$ cat src/rtl/cos_coprocessor.sv
// Iterative CORDIC cosine responder for the coprocessor opcode; freezes ID/EX while computing.
// Optional quadrant folding to [-pi, pi] is built when COS_RANGE_FOLD_EN is defined.
module cos_coprocessor #(
    parameter int ITER = 16
) (
    input  logic        clk,
    input  logic        rst,
    input  logic        start,
    input  logic        abort,
    input  logic [31:0] angle,
    input  logic [4:0]  dest_in,
    output logic        freez,
    output logic        busy,
    output logic        wb_en,
    output logic [4:0]  wb_dest,
    output logic [31:0] wb_data,
    output logic        err
);

    typedef enum logic [1:0] {
        S_IDLE = 2'd0,
        S_LOAD = 2'd1,
        S_ITER = 2'd2,
        S_DONE = 2'd3
    } state_t;

    localparam logic signed [31:0] CORDIC_K = 32'sh136E9DB5;
    localparam logic signed [31:0] PI       = 32'sh6487ED51;
    localparam logic signed [31:0] HALF_PI  = 32'sh3243F6A9;
    localparam logic signed [31:0] NEG_PI   = -PI;
    localparam logic signed [31:0] NEG_HALF = -HALF_PI;
    localparam logic [4:0]         LAST_I   = 5'(ITER - 1);

    // round(atan(2^-i) * 2^29); beyond i = 9 the value is exactly 2^(29-i) after rounding
    function automatic logic signed [31:0] atan_lut(input logic [4:0] idx);
        case (idx)
            5'd0:    atan_lut = 32'sd421657428;
            5'd1:    atan_lut = 32'sd248918915;
            5'd2:    atan_lut = 32'sd131521918;
            5'd3:    atan_lut = 32'sd66762579;
            5'd4:    atan_lut = 32'sd33510843;
            5'd5:    atan_lut = 32'sd16771758;
            5'd6:    atan_lut = 32'sd8387925;
            5'd7:    atan_lut = 32'sd4194219;
            5'd8:    atan_lut = 32'sd2097141;
            5'd9:    atan_lut = 32'sd1048575;
            default: atan_lut = $signed(32'd1 << (5'd29 - idx));
        endcase
    endfunction

    state_t             state_q;
    logic signed [31:0] angle_q;
    logic [4:0]         dest_q;
    logic signed [31:0] x_q, y_q, z_q;
    logic [4:0]         i_q;
    logic               neg_q;
    logic               wb_en_q;
    logic               err_q;
    logic [4:0]         wb_dest_q;
    logic [31:0]        wb_data_q;

    logic signed [31:0] x_sh, y_sh, atan_v;
    logic signed [31:0] x_d, y_d, z_d, res_d;
    logic               dir;
    logic signed [31:0] folded;
    logic               fold;
    logic               out_rng;

    always_comb begin
        x_sh   = x_q >>> i_q;
        y_sh   = y_q >>> i_q;
        atan_v = atan_lut(i_q);
        dir    = ~z_q[31];
        x_d    = dir ? (x_q - y_sh) : (x_q + y_sh);
        y_d    = dir ? (y_q + x_sh) : (y_q - x_sh);
        z_d    = dir ? (z_q - atan_v) : (z_q + atan_v);
        res_d  = neg_q ? -x_d : x_d;
    end

`ifdef COS_RANGE_FOLD_EN
    // Reflect |theta| > pi/2 about +-pi/2 so CORDIC only sees its convergent range
    always_comb begin
        out_rng = (angle_q > PI) || (angle_q < NEG_PI);
        fold    = 1'b0;
        folded  = angle_q;
        if (angle_q > HALF_PI) begin
            fold   = 1'b1;
            folded = PI - angle_q;
        end else if (angle_q < NEG_HALF) begin
            fold   = 1'b1;
            folded = NEG_PI - angle_q;
        end
    end
`else
    always_comb begin
        out_rng = (angle_q > HALF_PI) || (angle_q < NEG_HALF);
        fold    = 1'b0;
        folded  = angle_q;
    end
`endif

    always_ff @(posedge clk or negedge rst) begin
        if (!rst) begin
            state_q   <= S_IDLE;
            angle_q   <= '0;
            dest_q    <= '0;
            x_q       <= '0;
            y_q       <= '0;
            z_q       <= '0;
            i_q       <= '0;
            neg_q     <= 1'b0;
            wb_en_q   <= 1'b0;
            err_q     <= 1'b0;
            wb_dest_q <= '0;
            wb_data_q <= '0;
        end else if (abort) begin
            state_q <= S_IDLE;
            wb_en_q <= 1'b0;
            err_q   <= 1'b0;
        end else begin
            case (state_q)
                S_IDLE: begin
                    wb_en_q <= 1'b0;
                    err_q   <= 1'b0;
                    if (start) begin
                        angle_q <= $signed(angle);
                        dest_q  <= dest_in;
                        state_q <= S_LOAD;
                    end
                end
                S_LOAD: begin
                    x_q   <= CORDIC_K;
                    y_q   <= '0;
                    z_q   <= folded;
                    neg_q <= fold;
                    i_q   <= '0;
                    if (out_rng) begin
                        state_q   <= S_DONE;
                        wb_en_q   <= 1'b1;
                        err_q     <= 1'b1;
                        wb_data_q <= '0;
                        wb_dest_q <= dest_q;
                    end else begin
                        state_q <= S_ITER;
                    end
                end
                S_ITER: begin
                    x_q <= x_d;
                    y_q <= y_d;
                    z_q <= z_d;
                    if (i_q == LAST_I) begin
                        state_q   <= S_DONE;
                        wb_en_q   <= 1'b1;
                        err_q     <= 1'b0;
                        wb_data_q <= res_d;
                        wb_dest_q <= dest_q;
                    end else begin
                        i_q <= i_q + 5'd1;
                    end
                end
                default: begin
                    // DONE: the instruction is still in ID/EX, so start is ignored here
                    state_q <= S_IDLE;
                    wb_en_q <= 1'b0;
                    err_q   <= 1'b0;
                end
            endcase
        end
    end

    assign freez   = ((state_q == S_IDLE) && start && !abort)
                   || (state_q == S_LOAD) || (state_q == S_ITER);
    assign busy    = (state_q != S_IDLE);
    assign wb_en   = wb_en_q;
    assign err     = err_q;
    assign wb_dest = wb_dest_q;
    assign wb_data = wb_data_q;

endmodule

$ cat config.mk
export PLATFORM = ihp-sg13g2
export DESIGN_NAME = cos_coprocessor
export DESIGN_NICKNAME = d
export VERILOG_FILES = /design/src/rtl/cos_coprocessor.sv
export SDC_FILE = /design/constraint.sdc
export NUM_CORES = 1
export LEC_CHECK = 0
export BUFFER_PORTS_ARGS = -buffer_cell sg13g2_buf_2
export CAP_MARGIN = 20
export CORE_MARGIN = 20
export CORE_UTILIZATION = 60
export CTS_BUF_LIST = sg13g2_buf_16
export CTS_CLUSTER_DIAMETER = 40
export DETAILED_ROUTE_END_ITERATION = 8
export PLACE_DENSITY = 0.78
export SYNTH_ARGS = -nofsm -noshare
export SYNTH_HDL_FRONTEND = slang
export SYNTH_SLANG_ARGS = --single-unit
$ cat constraint.sdc
create_clock -name clk -period 4.7 [get_ports clk]
set_clock_uncertainty 0.15 [all_clocks]
set_input_delay 0.47 -clock clk [delete_from_list [all_inputs] [get_ports clk]]
set_output_delay 0.47 -clock clk [all_outputs]
set_load 0.1 [all_outputs]
==> results of run 1 <==
[registers in the layout (all words and copies together), names as in the netlist]
signal   cells
angle_q     32
wb_data     32
x_q         32
wb_en        1
i_q          5
state_q      2
err          1
dest_q       5
y_q         32
wb_dest      5
z_q         32
[cell usage in the layout (no fill, tap or decap), drive strengths merged]
master and n:
and4 7, mux4 90, o21ai 327, nor2 275, nand3 55, or3 16, nor4 19, a221oi 64
nor2b 44, or2 49, nand3b 12, xor2 49, or4 7, inv 157, nand2b 54, a21o 59
and3 12, nor3 71, nand2 262, nand4 33, and2 78, mux2 163, a21oi 203, a22oi 109
dfrbpq 179, xnor2 120, buf 702
[metrics by stage]
stage	instance area, um2	util, %
after global placement	38500	60.9
final	42900	67.9
after floorplan	38600	-
after detailed placement	38500	60.9
after global routing	42900	67.9
after CTS	41100	65.1
[final timing paths]
path	start	to	slack [ns]	cells past startpoint
worst max-delay path	i_q[0]$_DFFE_PN0P_	x_q[31]$_DFFE_PN0P_	-0.09	36
worst min-delay path	wb_data[12]$_DFFE_PN0P_	wb_data[12]$_DFFE_PN0P_	0.14	2
worst max register to register	i_q[0]$_DFFE_PN0P_	x_q[31]$_DFFE_PN0P_	-0.09	36
worst min register to register	wb_data[12]$_DFFE_PN0P_	wb_data[12]$_DFFE_PN0P_	0.14	2
max in group asynchronous	rst	y_q[12]$_DFFE_PN0P_	2.95	5
min in group asynchronous	rst	state_q[0]$_DFFE_PN0P_	0.27	1
[routing by layer]
metal,wire [um],share of wire (%),vias to the layer above
Metal1,-,-,10900
Metal2,45600,45,11100
Metal3,42100,41,1942
Metal4,13000,13,101
Metal5,824,0.81,-
[timing repair]
| item | CTS | global route |
|---|---|---|
| gates resized for setup | 13 | 149 |
| setup endpoints to repair | 18 | 31 |
| hold endpoints to repair | 0 | 0 |
| setup buffers | 43 | 144 |
| pin swaps | 30 | 102 |
| hold buffers | 0 | 0 |
[cells by family after synthesis]
kind of cell,Yosys count,share of synthesized area [%]
compound gates,762,20.1
xor+xnor,169,6.35
buf+inv,525,12.3
flops,179,22.7
mux,253,16.5
simple gates,994,22.0
[layout make-up]
class | count | share of cell area [%]
Inverter | 144 | 1.86
Clock inverter | 13 | 0.165
Clock buffer | 49 | 5.18
Timing Repair Buffer | 653 | 13.2
Sequential cell | 179 | 20.4
Multi-Input combinational cell | 2178 | 59.2
[worst reg2reg max path: cells and delay by family, from the launching register on]
kind	cells	stage delay, ns
buffers and inverters	16	1.43
AND/OR/NAND/NOR	9	1.34
AO/OA/AOI/OAI	8	1.07
multiplexers	2	0.39
flip-flops	1	0.19
XOR/XNOR	1	0.09
==> results by group, run 1 <==
STA
  • Fin Setup TNS: -0.524 ns
  • Max-fanout violation count: 1
  • Worst-Margin Slew: 0.702 ns
  • Final period utilization: 102%
  • Setup ws final: -0.0879 ns
  • Rel. slew slack: 72.0%
  • Unrepaired setup endpoints after global routing: true
  • Final hold violations: 0
  • Final hold slack: 0.139 ns
  • Fmax: 0.209 GHz
  • Final setup violation count: 10
  • Final Max Slew Viols: 0
  • Period minus WS final: 4.79 ns

Critical path
  • Arrival @ worst endpoint: 4.79 ns
  • CP Class: flip-flop to flip-flop
  • Critical Path RT: 4.70 ns
  • Crit path top cell by count: buf_1
  • CP delay by family, top: buffers and inverters
  • Slowest CP cell: nor3_1
  • Crit-path max FO: 8
  • Delay of the slowest critical-path stage: 0.29 ns
  • Crit path buf inv count: 16
  • Startpoint types: flip-flop
  • Setup crit end kind: flip-flop

GRT
  • First-pass GRT wire length: 147000 um
  • Pin count of the biggest net entering global routing: 17
  • Gr busiest metal: Metal2
  • GR Overflow Total: 0
  • Vias in the first global route: 21200
  • Metal3 usage: 21.7%
  • Initial antenna violation count: 0
  • Global Route Metal2 Usage: 34.8%
  • GRT Metal4 Usage: 2.15%
  • GRT Util Overall: 14.3%

Clocking
  • CTS Sinks: 179
  • Clk slew on worst S/H paths: 0.03 ns
  • Clk buf depth: 3
  • Cts bufs inserted: 49
  • Clk Latency, worst-skew pair: 0.31 ns
  • CTS Root Cell: buf_16
  • H-tree depth: 5
  • CTS tree: built

Route
  • Routed vias/inst: 7.48
  • Drt wl/cell: 31.6 um
  • Vias: 24100
  • DR iter-0 viols: 2548
  • ANT nets after route: 0
  • DRC violation count after routing: 0
  • Total length of routed wires: 102000 um
  • DR pass1 iterations: 5

Synth
  • Synth top area cells: dfrbpq_1 (23%), mux4_1 (8.9%), o21ai_1 (7.7%)
  • Most common cell in the netlist: o21ai_1
  • Synth unique cells: 42
  • Yosys top cell area share: 22.7%
  • Ys flop type: dfrbpq_1
  • Area leader, netlist: dfrbpq_1
  • Register area share after synthesis: 22.7%
  • Cells after Synth: 2882
  • Synthesized flop and latch total: 179
  • Syn Area/Cell: 13.4 um2
  • Top cells by count, synth: o21ai_1 (327), nor2_1 (268), nand2_1 (259), buf_1 (203), a21oi_1 (188)
  • Syn nets: 2923
  • Post-Syn Area: 38600 um2
  • Ys Warns: 1

Status
  • Status: finished with violations
  • Failing checks: max-fanout violations, negative setup slack

Placement
  • IO Port Bufs: 81
  • Final Wtd Congestion: 0.590
  • Post-DP HPWL: 75000 um
  • Placed cells: 2972
  • Post-Place Setup Slack: -0.167 ns

Cells and area
  • N_diodes: 0
  • Flip-flop and latch area: 8780 um2
  • # fillers: 2949
  • Layout area overhead: 11.1%
  • Share of post-route cells with drive strength above 1: 10.9%
  • Non-filler instance count after layout: 3216
  • Multi-input logic area: 25400 um2
  • Layout Nets: 3246

Die
  • # rows: 66
  • Initial Utilization: 61.1%
  • Core area: 63200 um2
  • Die Height: 294 um
  • Tapcell Cnt: 0
  • Die area: 86300 um2
  • Chip width: 294 um
  • I/O pin count: 82

Flow run
  • Max-cap check violation count: 0

Min path
  • Hold WC Path Type: flip-flop to flip-flop
Power of run 1 is not shown: default switching activity piles up to over one toggle a cycle in this logic, so the estimate is an artifact.
==> run 2: changes to the inputs <==
Settings changed: CTS_BUF_LIST sg13g2_buf_16 to default, TNS_END_PERCENT from default to 5.
==> results by group, run 2 (synthesized netlist as in run 1, its figures left out) <==
Die
  • Tapcell Cnt: 0 (unchanged)
  • Initial Utilization: 61.1% (unchanged)
  • Die Height: 294 um (unchanged)
  • Chip width: 294 um (unchanged)
  • I/O pin count: 82 (unchanged)
  • Die area: 86300 um2 (unchanged)
  • # rows: 66 (unchanged)
  • Core area: 63200 um2 (unchanged)

Clocking
  • Clk slew on worst S/H paths: 0.03 ns (about the same)
  • CTS tree: built
  • CTS Root Cell: buf_8
  • CTS Sinks: 179 (unchanged)
  • H-tree depth: 5 (unchanged)
  • Clk Latency, worst-skew pair: 0.40 ns (+0.09 ns)
  • Cts bufs inserted: 49 (unchanged)
  • Clk buf depth: 3 (unchanged)

GRT
  • GR Overflow Total: 0 (unchanged)
  • Metal3 usage: 21.7% (-0.079 points)
  • First-pass GRT wire length: 145000 um (-1.7%)
  • Gr busiest metal: Metal2
  • Initial antenna violation count: 0 (unchanged)
  • GRT Metal4 Usage: 1.96% (-0.19 points)
  • Pin count of the biggest net entering global routing: 17 (unchanged)
  • Global Route Metal2 Usage: 33.9% (-0.92 points)
  • GRT Util Overall: 14.0% (-0.27 points)
  • Vias in the first global route: 21100 (-0.63%)

Critical path
  • Critical Path RT: 4.79 ns (+0.09 ns)
  • R2r startpoint: i_q[1]$_DFFE_PN0P_
  • Reg2Reg Depth: 31 (-14%)
  • Slowest CP cell: dfrbpq_2
  • R2R setup slack: -0.02 ns (+0.06 ns)
  • Crit path top cell by count: o21ai_1
  • CP Class: flip-flop to flip-flop
  • Crit path from: i_q[1]$_DFFE_PN0P_
  • Setup crit end kind: flip-flop
  • Arrival @ worst endpoint: 4.82 ns (+0.03 ns)
  • Worst r2r dst: x_q[31]$_DFFE_PN0P_
  • Delay of the slowest critical-path stage: 0.23 ns (-0.06 ns)
  • Startpoint types: flip-flop
  • Crit-path max FO: 8 (unchanged)

Cells and area
  • Layout Utilization: 65.7% (-2.2 points)
  • Flip-flop and latch area: 8780 um2 (about the same)
  • # fillers: 3074 (+4.2%)
  • Layout area overhead: 7.56%
  • Multi-input logic area: 25300 um2 (-0.29%)
  • Non-filler instance count after layout: 3148 (-2.1%)
  • Layout Nets: 3178 (-2.1%)
  • Commonest non-fill, non-tap cells in the layout: buf_1 (419), o21ai_1 (327), nor2_1 (262)
  • Final Cell Area: 41600 um2 (-3.2%)
  • Commonest non-fill, non-tap cell in the layout: buf_1
  • Share of post-route cells with drive strength above 1: 10.0% (-0.88 points)
  • N_diodes: 0 (unchanged)

STA
  • Rel. slew slack: 74.3% (+2.3 points)
  • Final period utilization: 101% (-1.4 points)
  • Period minus WS final: 4.72 ns (-0.0636 ns)
  • Fin Setup TNS: -0.0718 ns (+0.452 ns)
  • Final hold violations: 0 (unchanged)
  • Unrepaired setup endpoints after global routing: true
  • Fmax: 0.212 GHz (+1.3%)
  • Final Max Slew Viols: 0 (unchanged)
  • Worst-Margin Slew: 0.644 ns (-0.0580 ns)
  • Setup ws final: -0.0244 ns (+0.0636 ns)
  • Max-fanout violation count: 1 (unchanged)
  • Final setup violation count: 4 (-6)

Min path
  • Startpoint of the worst hold path: angle[22]
  • Hold WC Path Type: input pin to flip-flop
  • Hold endpoint: angle_q[22]$_DFFE_PN0P_
  • Hold Path Stages: 3 (+1)

Route
  • Total length of routed wires: 97900 um (-3.6%)
  • Metal2 wire length: 44300 um (-2.9%)
  • DRC violation count after routing: 0 (unchanged)
  • DR pass1 iterations: 7 (+2)
  • ANT nets after route: 0 (unchanged)
  • WL Metal3: 41400 um (-1.7%)
  • Drt wl/cell: 31.1 um (-1.5%)
  • Vias: 23400 (-2.8%)
  • DR iter-0 viols: 2463 (-3.3%)
  • Metal4 WL: 11600 um (-10%)
  • Routed vias/inst: 7.43 (-0.72%)

Placement
  • Post-DP HPWL: 75000 um (unchanged)
  • Placed cells: 2972 (unchanged)
  • IO Port Bufs: 81 (unchanged)
  • Final Wtd Congestion: 0.590 (unchanged)
  • Dpl cell area: 38500 um2 (unchanged)

Status
  • Status: finished with violations
  • Failing checks: max-fanout violations, negative setup slack

Flow run
  • Max-cap check violation count: 0 (unchanged)
-- run 2: timing repair --
| item | in CTS | in global routing |
|---|---|---|
| resized for setup | 15 | 108 |
| hold buffers | 0 | 3 |
| pin swaps | 28 | 86 |
| endpoints found under the hold margin | 0 | 3 |
| cloned | 0 | 0 |
| setup endpoints to repair | 18 | 29 |
| setup buffers | 22 | 89 |
-- run 2: layout make-up --
type,count,area share [%]
Multi-Input combinational cell,2178,61.0
Sequential cell,179,21.1
Timing Repair Buffer,585,12.2
Clock buffer,49,3.62
Inverter,144,1.92
Clock inverter,13,0.170
-- run 2: worst max-delay path by stage --
stage                     slack [ns]  depth (start not counted)                  end
after floorplan                 0.47                         34  y_q[24]$_DFFE_PN0P_
after global placement          0.01                         31  x_q[31]$_DFFE_PN0P_
after detailed placement       -0.17                         29  z_q[30]$_DFFE_PN0P_
after CTS                      0.003                         30  y_q[30]$_DFFE_PN0P_
after global routing           -0.25                         30  z_q[30]$_DFFE_PN0P_
final                          -0.02                         31  x_q[31]$_DFFE_PN0P_
-- run 2: per-layer routing --
layer / part of all wire, % / vias to the layer above
Metal5: 0.62 / -
Metal4: 12 / 81
Metal3: 42 / 1723
Metal2: 45 / 10800
Metal1: - / 10700
-- run 2: critical path, delay by kind of cell, from the launching register on --
family	cells	cell delay [ns]
AO/OA/AOI/OAI	12	1.64
XOR/XNOR	2	0.21
buffers and inverters	5	0.64
flip-flops	1	0.23
multiplexers	2	0.38
AND/OR/NAND/NOR	10	1.36
-- run 2: metrics by stage --
stage,setup slack [ns],hold slack [ns]
after detailed placement,-0.167,0.133
after global routing,-0.255,0.00153
after CTS,0.00268,0.0286
after global placement,0.0102,0.123
after floorplan,0.469,0.121
final,-0.0244,0.0824
Power of run 2 is left out for the same reason.
